[config.mk]
export PLATFORM = ihp-sg13g2
export DESIGN_NAME = gate_unit_pipe
export DESIGN_NICKNAME = d
export VERILOG_FILES = /design/src/rtl/gate_unit_pipe.sv
export SDC_FILE = /design/constraint.sdc
export NUM_CORES = 1
export LEC_CHECK = 0
export ABC_AREA = 1
export BUFFER_PORTS_ARGS = -buffer_cell sg13g2_buf_2
export CORE_UTILIZATION = 30
export CTS_CLUSTER_DIAMETER = 60
export DETAILED_ROUTE_END_ITERATION = 16
export SLEW_MARGIN = 20
export SYNTH_ARGS = -nofsm -noshare
export SYNTH_HDL_FRONTEND = slang
export SYNTH_SLANG_ARGS = --single-unit
[constraint.sdc]
create_clock -name clk -period 1.6 [get_ports clk]
set_input_delay 0.32 -clock clk [delete_from_list [all_inputs] [get_ports clk]]
set_output_delay 0.32 -clock clk [all_outputs]
set_load 0.1 [all_outputs]
[src/rtl/gate_unit_pipe.sv]
// gate_unit_pipe: registered WIDTH-bit bitwise logic unit
// with valid/ready skid buffer, result flags and delivery counter.
module gate_unit_pipe #(
  parameter int WIDTH   = 8,
  parameter int COUNT_W = 16
) (
  input  logic               clk,
  input  logic               rst,
  input  logic               in_valid,
  output logic               in_ready,
  input  logic [WIDTH-1:0]   in_a,
  input  logic [WIDTH-1:0]   in_b,
  input  logic [2:0]         in_op,
  output logic               out_valid,
  input  logic               out_ready,
  output logic [WIDTH-1:0]   out_y,
  output logic               out_zero,
  output logic               out_parity,
  output logic [COUNT_W-1:0] txn_count
);

  typedef struct packed {
    logic [WIDTH-1:0] y;
    logic             zero;
    logic             parity;
  } beat_t;

  localparam beat_t BEAT_RST = {{WIDTH{1'b0}}, 1'b1, 1'b0};

  beat_t              m_q;
  beat_t              s_q;
  beat_t              nxt;
  logic               m_valid;
  logic               s_valid;
  logic [COUNT_W-1:0] cnt_q;
  logic [WIDTH-1:0]   y_c;
  logic               accept;
  logic               deliver;

  always_comb begin
    y_c = '0;
    unique case (in_op)
      3'd0: y_c = ~(in_a & in_b);
      3'd1: y_c = in_a & in_b;
      3'd2: y_c = in_a | in_b;
      3'd3: y_c = ~(in_a | in_b);
      3'd4: y_c = in_a ^ in_b;
      3'd5: y_c = ~(in_a ^ in_b);
      3'd6: y_c = ~in_a;
      3'd7: y_c = in_a;
    endcase
  end

  always_comb begin
    nxt.y      = y_c;
    nxt.zero   = (y_c == '0);
    nxt.parity = ^y_c;
  end

  assign accept  = in_valid && !s_valid;
  assign deliver = m_valid && out_ready;

  // Beats are only written on accept, so idle-cycle X never lands in M/S.
  always_ff @(posedge clk) begin
    if (rst) begin
      m_valid <= 1'b0;
      s_valid <= 1'b0;
      m_q     <= BEAT_RST;
      s_q     <= BEAT_RST;
      cnt_q   <= '0;
    end else begin
      if (deliver) begin
        cnt_q <= cnt_q + COUNT_W'(1);
      end
      if (deliver && s_valid) begin
        m_q     <= s_q;
        s_valid <= 1'b0;
      end else if (accept && (!m_valid || deliver)) begin
        m_q     <= nxt;
        m_valid <= 1'b1;
      end else if (accept) begin
        s_q     <= nxt;
        s_valid <= 1'b1;
      end else if (deliver) begin
        m_valid <= 1'b0;
      end
    end
  end

  assign in_ready   = !s_valid;
  assign out_valid  = m_valid;
  assign out_y      = m_q.y;
  assign out_zero   = m_q.zero;
  assign out_parity = m_q.parity;
  assign txn_count  = cnt_q;

endmodule

[ihp-sg13g2_excerpts/config.mk]
# Excerpt of ihp-sg13g2/config.mk
# The design's config.mk overrides what is set with ?=.
export DONT_USE_CELLS += \
sg13g2_lgcp_1 \
sg13g2_sighold \
sg13g2_slgcp_1 \
sg13g2_dfrbp_2
export IO_PLACER_V ?= Metal2
export IO_PLACER_H ?= Metal3
export CORE_MARGIN ?= 17.5
export PLACE_DENSITY ?= 0.65
export MIN_ROUTING_LAYER    ?= Metal2
export MAX_ROUTING_LAYER    ?= Metal5
[ihp-sg13g2_excerpts/tech.lef]
# Excerpt of ihp-sg13g2/lef/sg13g2_tech.lef
LAYER Metal1
  TYPE ROUTING ;
  DIRECTION HORIZONTAL ;
  PITCH 0.42 ;
  WIDTH 0.16 ;
END Metal1
LAYER Metal2
  TYPE ROUTING ;
  DIRECTION VERTICAL ;
  PITCH 0.48 ;
  WIDTH 0.20 ;
END Metal2
LAYER Metal3
  TYPE ROUTING ;
  DIRECTION HORIZONTAL ;
  PITCH 0.42 ;
  WIDTH 0.20 ;
END Metal3
LAYER Metal4
  TYPE ROUTING ;
  DIRECTION VERTICAL ;
  PITCH 0.48 ;
  WIDTH 0.20 ;
END Metal4
LAYER Metal5
  TYPE ROUTING ;
  DIRECTION HORIZONTAL ;
  PITCH 0.42 ;
  WIDTH 0.20 ;
END Metal5
# Excerpt of ihp-sg13g2/lef/sg13g2_stdcell.lef
SITE CoreSite
  CLASS CORE ;
  SIZE 0.48 BY 3.78 ;
END CoreSite
[ihp-sg13g2_excerpts/setRC.tcl]
# Excerpt of ihp-sg13g2/setRC.tcl
# kohm/um and pF/um, for estimates until the routed wires are extracted.
set_layer_rc -layer Metal2 -resistance 2.53519E-03 -capacitance 1.69121E-04
set_layer_rc -layer Metal3 -resistance 1.54329E-03 -capacitance 1.82832E-04
set_layer_rc -layer Metal4 -resistance 6.31424E-04 -capacitance 1.66454E-04
set_layer_rc -layer Metal5 -resistance 6.84051E-04 -capacitance 8.57431E-05
set_wire_rc -signal -resistance 2.07259E-03 -capacitance 1.73072E-04
set_wire_rc -clock -resistance 2.48603E-03 -capacitance 1.44812E-04
[ihp-sg13g2_excerpts/cells.lib]
/* Parts of the Liberty data used for synthesis and timing (excerpt, values as in the source). It
   holds, for a selection of cell families, the type with the most instances after synthesis (run
   1). Some cells of the worst setup path after synthesis (run 1) are included. Delay tables are
   given for some arcs of that path, cut to the rows and columns near its slews and loads. Other
   cells, attributes and tables are omitted. */
/* ihp-sg13g2/lib/sg13g2_stdcell_typ_1p20V_25C.lib */
library (sg13g2_stdcell_typ_1p20V_25C) {
  delay_model : table_lookup;
  capacitive_load_unit (1,pf);
  leakage_power_unit : "1pW";
  time_unit : "1ns";
  voltage_unit : "1V";
  nom_temperature : 25;
  nom_voltage : 1.2;
  operating_conditions (sg13g2_stdcell_typ_1p20V_25C) {
    process : 1;
    temperature : 25;
    voltage : 1.2;
  }
  lu_table_template (TIMING_DELAY_7x7ds1) {
    variable_1 : input_net_transition;
    variable_2 : total_output_net_capacitance;
  }
  cell (sg13g2_dfrbpq_1) {
    area : 48.9888;
    cell_leakage_power : 510.516;
    pin (Q) {
      direction : "output";
      function : "IQ";
      timing () {
        related_pin : "CLK";
        timing_sense : non_unate;
        timing_type : rising_edge;
        cell_rise (TIMING_DELAY_7x7ds1) {
          index_1 ("0.0186, 0.0966, 0.174");
          index_2 ("0.108, 0.18");
          values ( \
            "0.456284, 0.655461", \
            "0.494267, 0.693571", \
            "0.519756, 0.718981" \
          );
        }
      }
    }
    pin (CLK) {
      direction : "input";
      capacitance : 0.00276968;
    }
    pin (D) {
      direction : "input";
      capacitance : 0.00141962;
    }
    pin (RESET_B) {
      direction : "input";
      capacitance : 0.00508666;
    }
    ff (IQ,IQN) {
      clear : "RESET_B'";
      clocked_on : "CLK";
      next_state : "D";
    }
  }
  cell (sg13g2_inv_1) {
    area : 5.4432;
    cell_leakage_power : 63.0032;
    pin (Y) {
      direction : "output";
      function : "!(A)";
    }
    pin (A) {
      direction : "input";
      capacitance : 0.00286745;
    }
  }
  cell (sg13g2_nand2_1) {
    area : 7.2576;
    cell_leakage_power : 81.2456;
    pin (Y) {
      direction : "output";
      function : "!(A*B)";
    }
    pin (A) {
      direction : "input";
      capacitance : 0.00288593;
    }
    pin (B) {
      direction : "input";
      capacitance : 0.00297812;
    }
  }
  cell (sg13g2_nand2_2) {
    area : 10.8864;
    pin (Y) {
      direction : "output";
      function : "!(A*B)";
      timing () {
        related_pin : "A";
        timing_sense : negative_unate;
        timing_type : combinational;
        cell_fall (TIMING_DELAY_7x7ds1) {
          index_1 ("0.174, 0.3294, 0.6408");
          index_2 ("0.001, 0.0468");
          values ( \
            "0.0604594, 0.205843", \
            "0.0763355, 0.262417", \
            "0.099341, 0.346731" \
          );
        }
      }
    }
    pin (A) {
      direction : "input";
      capacitance : 0.00559162;
    }
    pin (B) {
      direction : "input";
      capacitance : 0.00571313;
    }
  }
  cell (sg13g2_nand2b_2) {
    area : 14.5152;
    pin (Y) {
      direction : "output";
      function : "!(!A_N*B)";
      timing () {
        related_pin : "B";
        timing_sense : negative_unate;
        timing_type : combinational;
        cell_rise (TIMING_DELAY_7x7ds1) {
          index_1 ("0.0966, 0.174");
          index_2 ("0.001, 0.0468");
          values ( \
            "0.0386663, 0.129232", \
            "0.0476274, 0.162803" \
          );
        }
      }
    }
    pin (A_N) {
      direction : "input";
      capacitance : 0.00219968;
    }
    pin (B) {
      direction : "input";
      capacitance : 0.00561566;
    }
  }
  cell (sg13g2_nand3_1) {
    area : 9.072;
    pin (Y) {
      direction : "output";
      function : "!(A*B*C)";
      timing () {
        related_pin : "A";
        timing_sense : negative_unate;
        timing_type : combinational;
        cell_fall (TIMING_DELAY_7x7ds1) {
          index_1 ("0.0966, 0.174");
          index_2 ("0.001, 0.0234, 0.039");
          values ( \
            "0.0694206, 0.217081, 0.310674", \
            "0.0856332, 0.252329, 0.347774" \
          );
        }
      }
    }
    pin (A) {
      direction : "input";
      capacitance : 0.00287977;
    }
    pin (B) {
      direction : "input";
      capacitance : 0.00300949;
    }
    pin (C) {
      direction : "input";
      capacitance : 0.00297917;
    }
  }
  cell (sg13g2_nor2_1) {
    area : 7.2576;
    cell_leakage_power : 82.9235;
    pin (Y) {
      direction : "output";
      function : "!(A+B)";
    }
    pin (A) {
      direction : "input";
      capacitance : 0.00304068;
    }
    pin (B) {
      direction : "input";
      capacitance : 0.00291906;
    }
  }
  cell (sg13g2_nor2_2) {
    area : 10.8864;
    pin (Y) {
      direction : "output";
      function : "!(A+B)";
      timing () {
        related_pin : "A";
        timing_sense : negative_unate;
        timing_type : combinational;
        cell_rise (TIMING_DELAY_7x7ds1) {
          index_1 ("0.0186, 0.0966, 0.174");
          index_2 ("0.001, 0.0234");
          values ( \
            "0.0393946, 0.106203", \
            "0.0627281, 0.136898", \
            "0.0745904, 0.16073" \
          );
        }
      }
    }
    pin (A) {
      direction : "input";
      capacitance : 0.00580332;
    }
    pin (B) {
      direction : "input";
      capacitance : 0.00560432;
    }
  }
  cell (sg13g2_nor2b_2) {
    area : 12.7008;
    pin (Y) {
      direction : "output";
      function : "!(A+!B_N)";
      timing () {
        related_pin : "B_N";
        timing_sense : positive_unate;
        timing_type : combinational;
        cell_rise (TIMING_DELAY_7x7ds1) {
          index_1 ("0.0186, 0.0966");
          index_2 ("0.001, 0.0468, 0.078");
          values ( \
            "0.0785573, 0.213982, 0.30378", \
            "0.116584, 0.252127, 0.34221" \
          );
        }
      }
    }
    pin (A) {
      direction : "input";
      capacitance : 0.00567165;
    }
    pin (B_N) {
      direction : "input";
      capacitance : 0.00268047;
    }
  }
  cell (sg13g2_nor3_2) {
    area : 16.3296;
    pin (Y) {
      direction : "output";
      function : "!(A+B+C)";
      timing () {
        related_pin : "C";
        timing_sense : negative_unate;
        timing_type : combinational;
        cell_rise (TIMING_DELAY_7x7ds1) {
          index_1 ("0.0966, 0.174, 0.3294");
          index_2 ("0.001, 0.0468");
          values ( \
            "0.0695274, 0.282839", \
            "0.0837911, 0.313448", \
            "0.103388, 0.372808" \
          );
        }
      }
    }
    pin (A) {
      direction : "input";
      capacitance : 0.00575969;
    }
    pin (B) {
      direction : "input";
      capacitance : 0.0057518;
    }
    pin (C) {
      direction : "input";
      capacitance : 0.00557185;
    }
  }
}
-- Cells and area after synthesis (run 1), for the excerpt's cell types
- instances and area (cell type ; count ; area of all instances (um^2)):
    nand2_1 ; 166 ; 1204.8
    nor2_1 ; 50 ; 362.9
    inv_1 ; 45 ; 244.9
    dfrbpq_1 ; 38 ; 1861.6
    nand3_1 ; 18 ; 163.3
    nor2_2 ; 4 ; 43.5
    nor3_2 ; 3 ; 49.0
    nand2_2 ; 3 ; 32.7
    nor2b_2 ; 2 ; 25.4
    nand2b_2 ; 1 ; 14.5
    other types (12) ; 89 ; 841.5
    all cells ; 419 ; 4844.1

-- Cell delays on the worst setup path before layout (run 1)
No wires, ideal clock.
- path kind: reg-to-reg
- clock arrival at the launching flip-flop: 0.0000 ns
- arc by arc (cell type ; timing arc ; edge in and out ; input slew (ns) ; fanout ; load (pF) ; arc delay (ns)):
    dfrbpq_1 ; CLK to Q ; rise to rise ; 0.0000 ; 5 ; 0.1151 ; 0.4668
    nand2_2 ; A to Y ; rise to fall ; 0.4707 ; 3 ; 0.0115 ; 0.1360
    nor2_2 ; A to Y ; fall to rise ; 0.1101 ; 4 ; 0.0118 ; 0.1017
    nand4_1 ; A to Y ; rise to fall ; 0.0765 ; 3 ; 0.0111 ; 0.1594
    nor3_2 ; C to Y ; fall to rise ; 0.2067 ; 4 ; 0.0118 ; 0.1442
    nand4_1 ; A to Y ; rise to fall ; 0.1345 ; 3 ; 0.0137 ; 0.2018
    nor3_2 ; C to Y ; fall to rise ; 0.2326 ; 4 ; 0.0118 ; 0.1490
    nand3_1 ; A to Y ; rise to fall ; 0.1380 ; 2 ; 0.0078 ; 0.1257
    nand2b_2 ; B to Y ; fall to rise ; 0.1418 ; 1 ; 0.0027 ; 0.0478
    nor2b_2 ; B_N to Y ; rise to rise ; 0.0402 ; 1 ; 0.0014 ; 0.0903
- arrival time: 1.6227 ns
- required time: 1.4805 ns
- path slack: -0.1422 ns

==> key figures, run 1 <==
Logic synthesis
  • Library cells used by synthesis: 22
  • Synthesis Warnings: 1
  • Synth Cell Area: 0.004844 mm2
  • Post-synthesis sequential area ratio: 38.43%
  • Average size of a mapped cell: 11.56 um2
  • Syn Inst Count: 419
  • Post-synthesis register bit count: 38

Clocking
  • Worst-skew pair later-pin latency: 230 ps
  • Setup bufs post-CTS: 0
  • H-tree depth: 3
  • TritonCTS buffer count: 9
  • Clk slew on worst S/H paths: 40 ps
  • CTS tree: built
  • Hold buffer count at cts: 0
  • Resized Gates After CTS: 0
  • Clock sinks: 38
  • Root buffer cell: buf_4
  • CTS max path bufs: 2

Critical path
  • Critical Path RT: 1710 ps
  • WS Path Type: reg -> reg
  • CP Launch Point: out_valid
  • CP max stage cell: dfrbpq_2
  • Startpoint types: flip-flop
  • Crit path max fanout: 5
  • Crit path capture type: flip-flop
  • CP peak stage delay: 220 ps
  • CP endpoint: txn_count[15]
  • Reg-to-reg critical path endpoint: txn_count[15]
  • Cell chain of the critical path: nand2_2 > nor2_2 > nand4_1 > nor3_2 > nand4_1 > buf_1 > nor3_2 > nand3_1 > nand2b_2 > nor2b_2
  • Worst Path Arrival: 1480 ps
  • Reg2Reg Setup Slack: 230 ps
  • Worst R2R Path Depth: 10
  • Worst R2R Start: out_valid

Power and ir drop
  • Pwr dens: 378.1 mW/mm2
  • Comb pwr share: 18.8%
  • P_leak: 629.1 nW
  • Pint: 1.697 mW
  • Sw frac: 23.84%
  • Sequential share of power: 60.2%
  • Clock Power Share: 21.0%
  • VDD IR max: 11570 uV
  • P_sw: 531.3 uW

Global routing
  • GRT Util Overall: 5.229%
  • Initial antenna violation count: 0
  • Vias in the first global route: 2807
  • Largest net degree at the start of global routing: 9
  • Grt ovf: 0
  • First-pass GRT wire length: 16090 um

Routing
  • Drt wl/cell: 18.40 um
  • Detailed-route DRC error count: 0
  • Final wirelength: 9955 um
  • Vias/cell: 5.159
  • Starting DRC count in detailed routing: 122
  • TritonRoute pass-1 iters: 7
  • Final ANT Viol Nets: 0
  • Vias: 2791

Floorplanning
  • Die Ht: 162.1 um
  • Core area: 0.01581 mm2
  • Starting density of the core: 30.65%
  • Tapcells: 0
  • Die X: 162.1 um
  • Die area: 0.02627 mm2
  • Core Rows: 33
  • I/O pin count: 51

STA
  • Worst-Margin Slew: 313.0 ps
  • Max-fanout violation count: 0
  • Clock Skews: 5.669 ps
  • Post-layout min period: 1368 ps
  • Setup-failing EPs final: 0
  • Fin. Hold Viols: 0
  • Period utilisation layout: 85.48%
  • Fmax: 0.7312 GHz
  • Relative max-transition margin: 87.52%
  • Count of final max-slew check failures: 0
  • RSZ-0062 raised after global routing: false

Flow run
  • Max-cap check violation count: 0

Layout
  • Design area: 0.005893 mm2
  • Most frequent cells in the layout: 166 x nand2_1, 51 x buf_2, 50 x nor2_1
  • Commonest non-fill, non-tap cell in the layout: nand2_1
  • Final Util: 37.28%
  • Final net count: 559
  • P&R area growth vs syn: 21.65%
  • Inserted Diodes: 0
  • Fraction of layout cells with a size suffix above 1: 14.23%

Min path
  • Min-delay worst type: in -> reg
  • WHS Path Cells: 2

Place
  • Number of port buffers: 50
  • Dpl hpwl: 8167 um
  • Dpl cell area: 0.005715 mm2
  • Gp weighted congestion: 0.4773

Status
  • Status: completed
metrics by stage:
step	power [mW]	std cells	setup TNS (ps)	hold WS, ps	worst slack [ps]
finish	2.228	541	0	277.1	232.4
global route	2.339	541	0	258.0	81.69
CTS	2.253	541	0	259.7	220.9
detailed placement	1.776	525	-3.417	301.8	-3.417
global placement	1.768	525	0	301.1	42.67
floorplan	1.660	456	0	296.2	4.574
layout make-up:
type / count / area [um2]
inverters: 45 / 244.9
repair buffers: 81 / 687.7
tie cells: 38 / 275.8
clock buffers: 14 / 166.9
multi-input cells: 323 / 2640
fillers: 1101 / 9914
clock inverters: 2 / 10.89
flip-flops and latches: 38 / 1867
worst min-delay path by stage:
| stage | from | endpoint |
|---|---|---|
| 6_report | rst | txn_count[1] |
| 4_1_cts | rst | txn_count[1] |
| 5_1_grt | rst | txn_count[1] |
| 3_3_place_gp | txn_count[0] | txn_count[0] |
| 3_5_place_dp | txn_count[0] | txn_count[0] |
| 2_1_floorplan | s_valid | s_valid |
routing by layer:
metal,GRT usage [%],wire length (um)
Metal2,11.96,4970
Metal3,9.227,4848
Metal4,0,136
Metal5,0,0
power groups by stage:
stage | clock, mW | sequential [mW] | combinational [mW]
6_report | 0.469 | 1.34 | 0.418
4_1_cts | 0.492 | 1.34 | 0.419
5_1_grt | 0.529 | 1.34 | 0.467
2_1_floorplan | 0 | 1.45 | 0.214
3_3_place_gp | 0 | 1.36 | 0.411
3_5_place_dp | 0 | 1.36 | 0.418
sequential cells by signal, indices dropped and copies added, names as in the netlist:
signal / cells
s_q: 10
out_parity: 1
out_zero: 1
out_y: 8
txn_count: 16
s_valid: 1
out_valid: 1
cells in the mapped netlist:
cell,n,area (um2)
nor2b_1,4,36.29
nand3_1,18,163.3
nor2_2,4,43.55
a22oi_1,9,97.64
nand4_1,3,32.66
nand2b_2,1,14.52
nor2b_2,2,25.40
buf_1,10,72.58
nor3_2,3,48.99
tiehi,1,7.258
nand2_1,166,1205
inv_1,45,244.9
nor3_1,15,136.1
xnor2_1,4,58.06
o21ai_1,18,163.3
nor2_1,50,362.9
a221oi_1,1,14.52
nand2_2,3,32.66
xor2_1,1,14.52
dfrbpq_1,38,1862
buf_2,2,18.14
a21oi_1,21,190.5
critical path, delay by kind of cell (launching register included):
| kind | cells | cell delay (ps) |
|---|---|---|
| flip-flops | 1 | 220 |
| AND/OR/NAND/NOR | 9 | 920 |
| buffers and inverters | 1 | 120 |
cell families after synthesis:
group / Yosys count / synth area share [%]
flip-flops: 38 / 38.43
AO/OA/AOI/OAI: 49 / 9.619
other: 1 / 0.1498
buffers and inverters: 57 / 6.929
XOR/XNOR: 5 / 1.498
AND/OR/NAND/NOR: 269 / 43.37
Power figures use the tool's default switching activity.
==> run 2: changes to the inputs <==
- GPL_TIMING_DRIVEN: default -> 0
==> key figures, run 2 (synthesis gave the netlist of run 1 again) <==
STA
  • Max-fanout violation count: 0
  • Setup-failing EPs final: 0
  • Relative max-transition margin: 86.91%
  • Final TNS setup: 0 ps
  • Clock Skews: 6.393 ps
  • Worst-Margin Slew: 328.1 ps
  • Period utilisation layout: 93.63%
  • Fmax: 0.6675 GHz
  • Fin. Hold Viols: 0
  • Post-layout min period: 1498 ps
  • Count of final max-slew check failures: 0
  • Final worst slack: 101.9 ps

Layout
  • Design area: 0.005884 mm2
  • # fillers: 1089
  • Multi-input gate area: 0.002644 mm2
  • Sequential cell area: 0.001867 mm2
  • Inserted Diodes: 0
  • Commonest non-fill, non-tap cell in the layout: nand2_1
  • Final Instance Count excl. Fillers: 538
  • Max reg flops: 16
  • Final net count: 556
  • Most frequent cells in the layout: 165 x nand2_1, 52 x buf_2, 50 x nor2_1
  • P&R area growth vs syn: 21.46%
  • Fraction of layout cells with a size suffix above 1: 14.87%

Floorplanning
  • I/O pin count: 51
  • Core Rows: 33
  • Starting density of the core: 30.65%
  • Die area: 0.02627 mm2
  • Die X: 162.1 um
  • Die Ht: 162.1 um
  • Core area: 0.01581 mm2
  • Tapcells: 0

Global routing
  • Grt ovf: 0
  • First-pass GRT wire length: 16780 um
  • Largest net degree at the start of global routing: 9
  • Vias in the first global route: 2779
  • Initial antenna violation count: 0
  • GRT Util Overall: 5.546%

Critical path
  • Worst Path Arrival: 1610 ps
  • Crit path capture type: flip-flop
  • Worst R2R Start: out_valid
  • Worst R2R Path Depth: 11
  • WS Path Type: reg -> reg
  • Startpoint types: flip-flop
  • Crit path max fanout: 5
  • Reg-to-reg critical path endpoint: txn_count[15]
  • Critical Path RT: 1710 ps
  • Reg2Reg Setup Slack: 100 ps

Clocking
  • CTS tree: built
  • Hold buffer count at cts: 0
  • H-tree depth: 3
  • TritonCTS buffer count: 9
  • Root buffer cell: buf_4
  • Clk slew on worst S/H paths: 40 ps
  • Worst-skew pair later-pin latency: 230 ps
  • CTS max path bufs: 2
  • Clock sinks: 38

Place
  • Dpl cell area: 0.005634 mm2
  • Dpl hpwl: 8580 um
  • Post-Place Worst Slack: -205.7 ps
  • Gp weighted congestion: 0.4781
  • Number of port buffers: 48
  • Placed cell count: 515

Min path
  • WHS Endpoint: txn_count[0]
  • Min-delay worst type: in -> reg
  • Min-delay src: rst
  • WHS Path Cells: 2

Routing
  • Vias: 2852
  • Final ANT Viol Nets: 0
  • TritonRoute pass-1 iters: 4
  • Starting DRC count in detailed routing: 143
  • Detailed-route DRC error count: 0
  • Final wirelength: 10820 um
  • Vias/cell: 5.301
  • Drt wl/cell: 20.12 um

Power and ir drop
  • VDD IR max: 6387 uV
  • Pwr dens: 379.0 mW/mm2
  • P_leak: 631.4 nW

Flow run
  • Max-cap check violation count: 0

Status
  • Status: completed
==> run 2: metal layers <==
layer | routed length (um) | share of wire, % | vias up | GRT usage [%]
Metal1 | - | - | 1551 | -
Metal2 | 5694 | 53 | 1271 | 13.60
Metal3 | 4986 | 46 | 30 | 9.080
Metal4 | 143 | 1.3 | 0 | 0
Metal5 | 0 | 0 | - | 0
==> run 2: per-stage QoR <==
step	power, mW	hold slack, ps	utilization, %
after floorplan	1.660	296.2	-
after global placement	1.758	298.2	35.14
after detailed placement	1.774	310.9	35.64
after CTS	2.243	245.1	36.86
after global routing	2.337	232.9	37.22
final	2.230	246.9	37.22
==> run 2: how the worst max path moves through the flow <==
stage / slack (ps) / depth (start not counted) / to / start
2_1_floorplan: 5 / 7 / txn_count[15] / txn_count[2]
3_3_place_gp: -150 / 14 / out_parity / in_op[1]
3_5_place_dp: -210 / 10 / txn_count[15] / out_ready
6_report: 100 / 11 / txn_count[15] / out_valid
5_1_grt: -30 / 11 / txn_count[15] / out_valid
4_1_cts: 20 / 10 / txn_count[15] / out_valid
==> run 2: cell type report <==
class,instances,share of cell area [%]
Multi-Input combinational cell,323,44.93
Sequential cell,38,31.73
Timing Repair Buffer,66,9.929
Tie cell,38,4.687
Inverter,45,4.163
Clock buffer,14,2.837
Buffer,12,1.542
Clock inverter,2,0.1850
==> run 2: power by group <==
group          switching [mW]  internal (mW)
logic                   0.297          0.122
clock network           0.224          0.245
registers              0.0149           1.33
total                   0.536           1.69
==> run 2: worst max-delay path, stage by stage, from the launching register on <==
cell and delay (ps):
dfrbpq_2 210, nand2_2 70, nor2_2 100, nand4_1 100
buf_2 110, nor3_2 100, nand4_1 120, buf_4 110
nor3_2 140, nand3_1 170, nand2b_2 50, nor2b_2 90
==> run 2: timing repair <==
| item | 4_1_cts | 5_1_grt |
|---|---|---|
| endpoints found under the setup margin | 3 | 6 |
| gates cloned | 0 | 0 |
| gates resized for setup | 0 | 4 |
| setup buffers | 1 | 6 |
| pin swaps | 1 | 4 |
==> run 3: changes to the inputs <==
- MAX_ROUTING_LAYER: default -> Metal4
==> key figures, run 3 (synthesis gave the netlist of run 1 again) <==
Clocking
  • Clock sinks: 38
  • Root buffer cell: buf_4
  • H-tree depth: 3
  • TritonCTS buffer count: 9
  • CTS tree: built
  • Worst-skew pair later-pin latency: 230 ps
  • Clk slew on worst S/H paths: 40 ps
  • CTS max path bufs: 2

Power and ir drop
  • P_leak: 630.1 nW
  • P_sw: 534.3 uW
  • Pwr Total: 2.229 mW
  • Pint: 1.694 mW
  • VDD IR max: 6378 uV
  • Pwr dens: 377.9 mW/mm2
  • Sw frac: 23.97%
  • Clock Power Share: 21.0%
  • Comb pwr share: 18.8%
  • Sequential share of power: 60.2%

Critical path
  • Sum of buffers and inverters on the critical path: 2
  • WS Path Type: reg -> reg
  • Largest delay share family, worst path: simple AND/OR/NAND/NOR gates
  • CP max stage cell: dfrbpq_2
  • Crit path capture type: flip-flop
  • CP peak stage delay: 210 ps
  • Critical Path RT: 1710 ps
  • Crit path max fanout: 5
  • Worst Path Arrival: 1610 ps
  • Cell chain of the critical path: nand2_2 > nor2_2 > nand4_1 > buf_2 > nor3_2 > nand4_1 > buf_4 > nor3_2 > nand3_1 > nand2b_2 > nor2b_2
  • Startpoint types: flip-flop

Routing
  • Starting DRC count in detailed routing: 144
  • Drt wl/cell: 20.11 um
  • TritonRoute pass-1 iters: 4
  • Vias/cell: 5.252
  • Vias: 2831
  • Final ANT Viol Nets: 0
  • Detailed-route DRC error count: 0
  • Final wirelength: 10840 um

Global routing
  • First-pass GRT wire length: 16800 um
  • Initial antenna violation count: 0
  • Grt ovf: 0
  • Vias in the first global route: 2795
  • Largest net degree at the start of global routing: 9
  • GRT Util Overall: 7.700%

STA
  • Final TNS setup: 0 ps
  • Post-layout min period: 1503 ps
  • Period utilisation layout: 93.91%
  • Setup-failing EPs final: 0
  • Final worst slack: 97.50 ps
  • Count of final max-slew check failures: 0
  • Worst-Margin Slew: 323.1 ps
  • Max-fanout violation count: 0
  • Relative max-transition margin: 87.11%
  • Fin. Hold Viols: 0
  • Clock Skews: 6.428 ps
  • Fmax: 0.6656 GHz

Layout
  • Most frequent cells in the layout: 165 x nand2_1, 52 x buf_2, 50 x nor2_1
  • Final net count: 557
  • # fillers: 1090
  • Final Instance Count excl. Fillers: 539
  • Design area: 0.005899 mm2
  • Inserted Diodes: 0
  • Fraction of layout cells with a size suffix above 1: 15.03%
  • Max reg flops: 16
  • P&R area growth vs syn: 21.76%
  • Commonest non-fill, non-tap cell in the layout: nand2_1

Min path
  • Min-delay worst type: in -> reg

Floorplanning
  • Die X: 162.1 um
  • Core Rows: 33
  • Core area: 0.01581 mm2
  • Die area: 0.02627 mm2
  • I/O pin count: 51
  • Tapcells: 0
  • Starting density of the core: 30.65%
  • Die Ht: 162.1 um

Place
  • Placed cell count: 515
  • Dpl cell area: 0.005634 mm2
  • Post-Place Worst Slack: -205.7 ps
  • Number of port buffers: 48
  • Gp weighted congestion: 0.5912
  • Dpl hpwl: 8580 um

Status
  • Status: completed

Flow run
  • Max-cap check violation count: 0
==> run 3: cell count changes in the layout (fill, tap and decap cells not counted), sizes merged <==
cell  delta
buf      +1
==> run 3: final timing paths <==
check,slack (ps),cells after the start,startpoint,end
worst max-delay path,100,11,out_valid,txn_count[15]
worst min-delay path,240,2,rst,txn_count[0]
worst max register to register,100,11,out_valid,txn_count[15]
worst min register to register,320,2,txn_count[0],txn_count[0]
==> run 3: layer usage <==
layer   track usage, %  up-vias  wire length (um)
Metal1               -     1552                 -
Metal2           13.66     1252              5649
Metal3           9.040       27              5064
Metal4               0        0               126
Metal5               -        -                 0
==> run 3: metrics by stage <==
step | util, % | hold WS (ps)
6_report | 37.32 | 244.8
5_1_grt | 37.32 | 231.2
4_1_cts | 36.86 | 245.1
3_5_place_dp | 35.64 | 310.9
3_3_place_gp | 35.14 | 298.2
2_1_floorplan | - | 296.2
==> run 3: layout make-up <==
class                      count  area (um2)  share of cell area (%)
timing repair buffer          68       606.0                   10.27
inverter                      45       244.9                   4.153
clock buffer                  14       166.9                   2.830
multi-input combinational    323        2644                   44.82
sequential                    38        1867                   31.65
buffer                        11       83.46                   1.415
clock inverter                 2       10.89                  0.1846
tie                           38       275.8                   4.675
==> run 3: repair_timing <==
action / CTS / global route
setup buffers: 1 / 8
resized for setup: 0 / 4
pin swaps: 1 / 4
hold buffers: 0 / 0
cloned: 0 / 0
setup endpoints to repair: 3 / 6
==> run 3: power groups by stage <==
stage	Clock, mW	Sequential (mW)	Combinational (mW)
floorplan	0	1.45	0.214
global placement	0	1.36	0.401
detailed placement	0	1.36	0.416
CTS	0.484	1.34	0.417
global route	0.529	1.34	0.466
finish	0.468	1.34	0.419
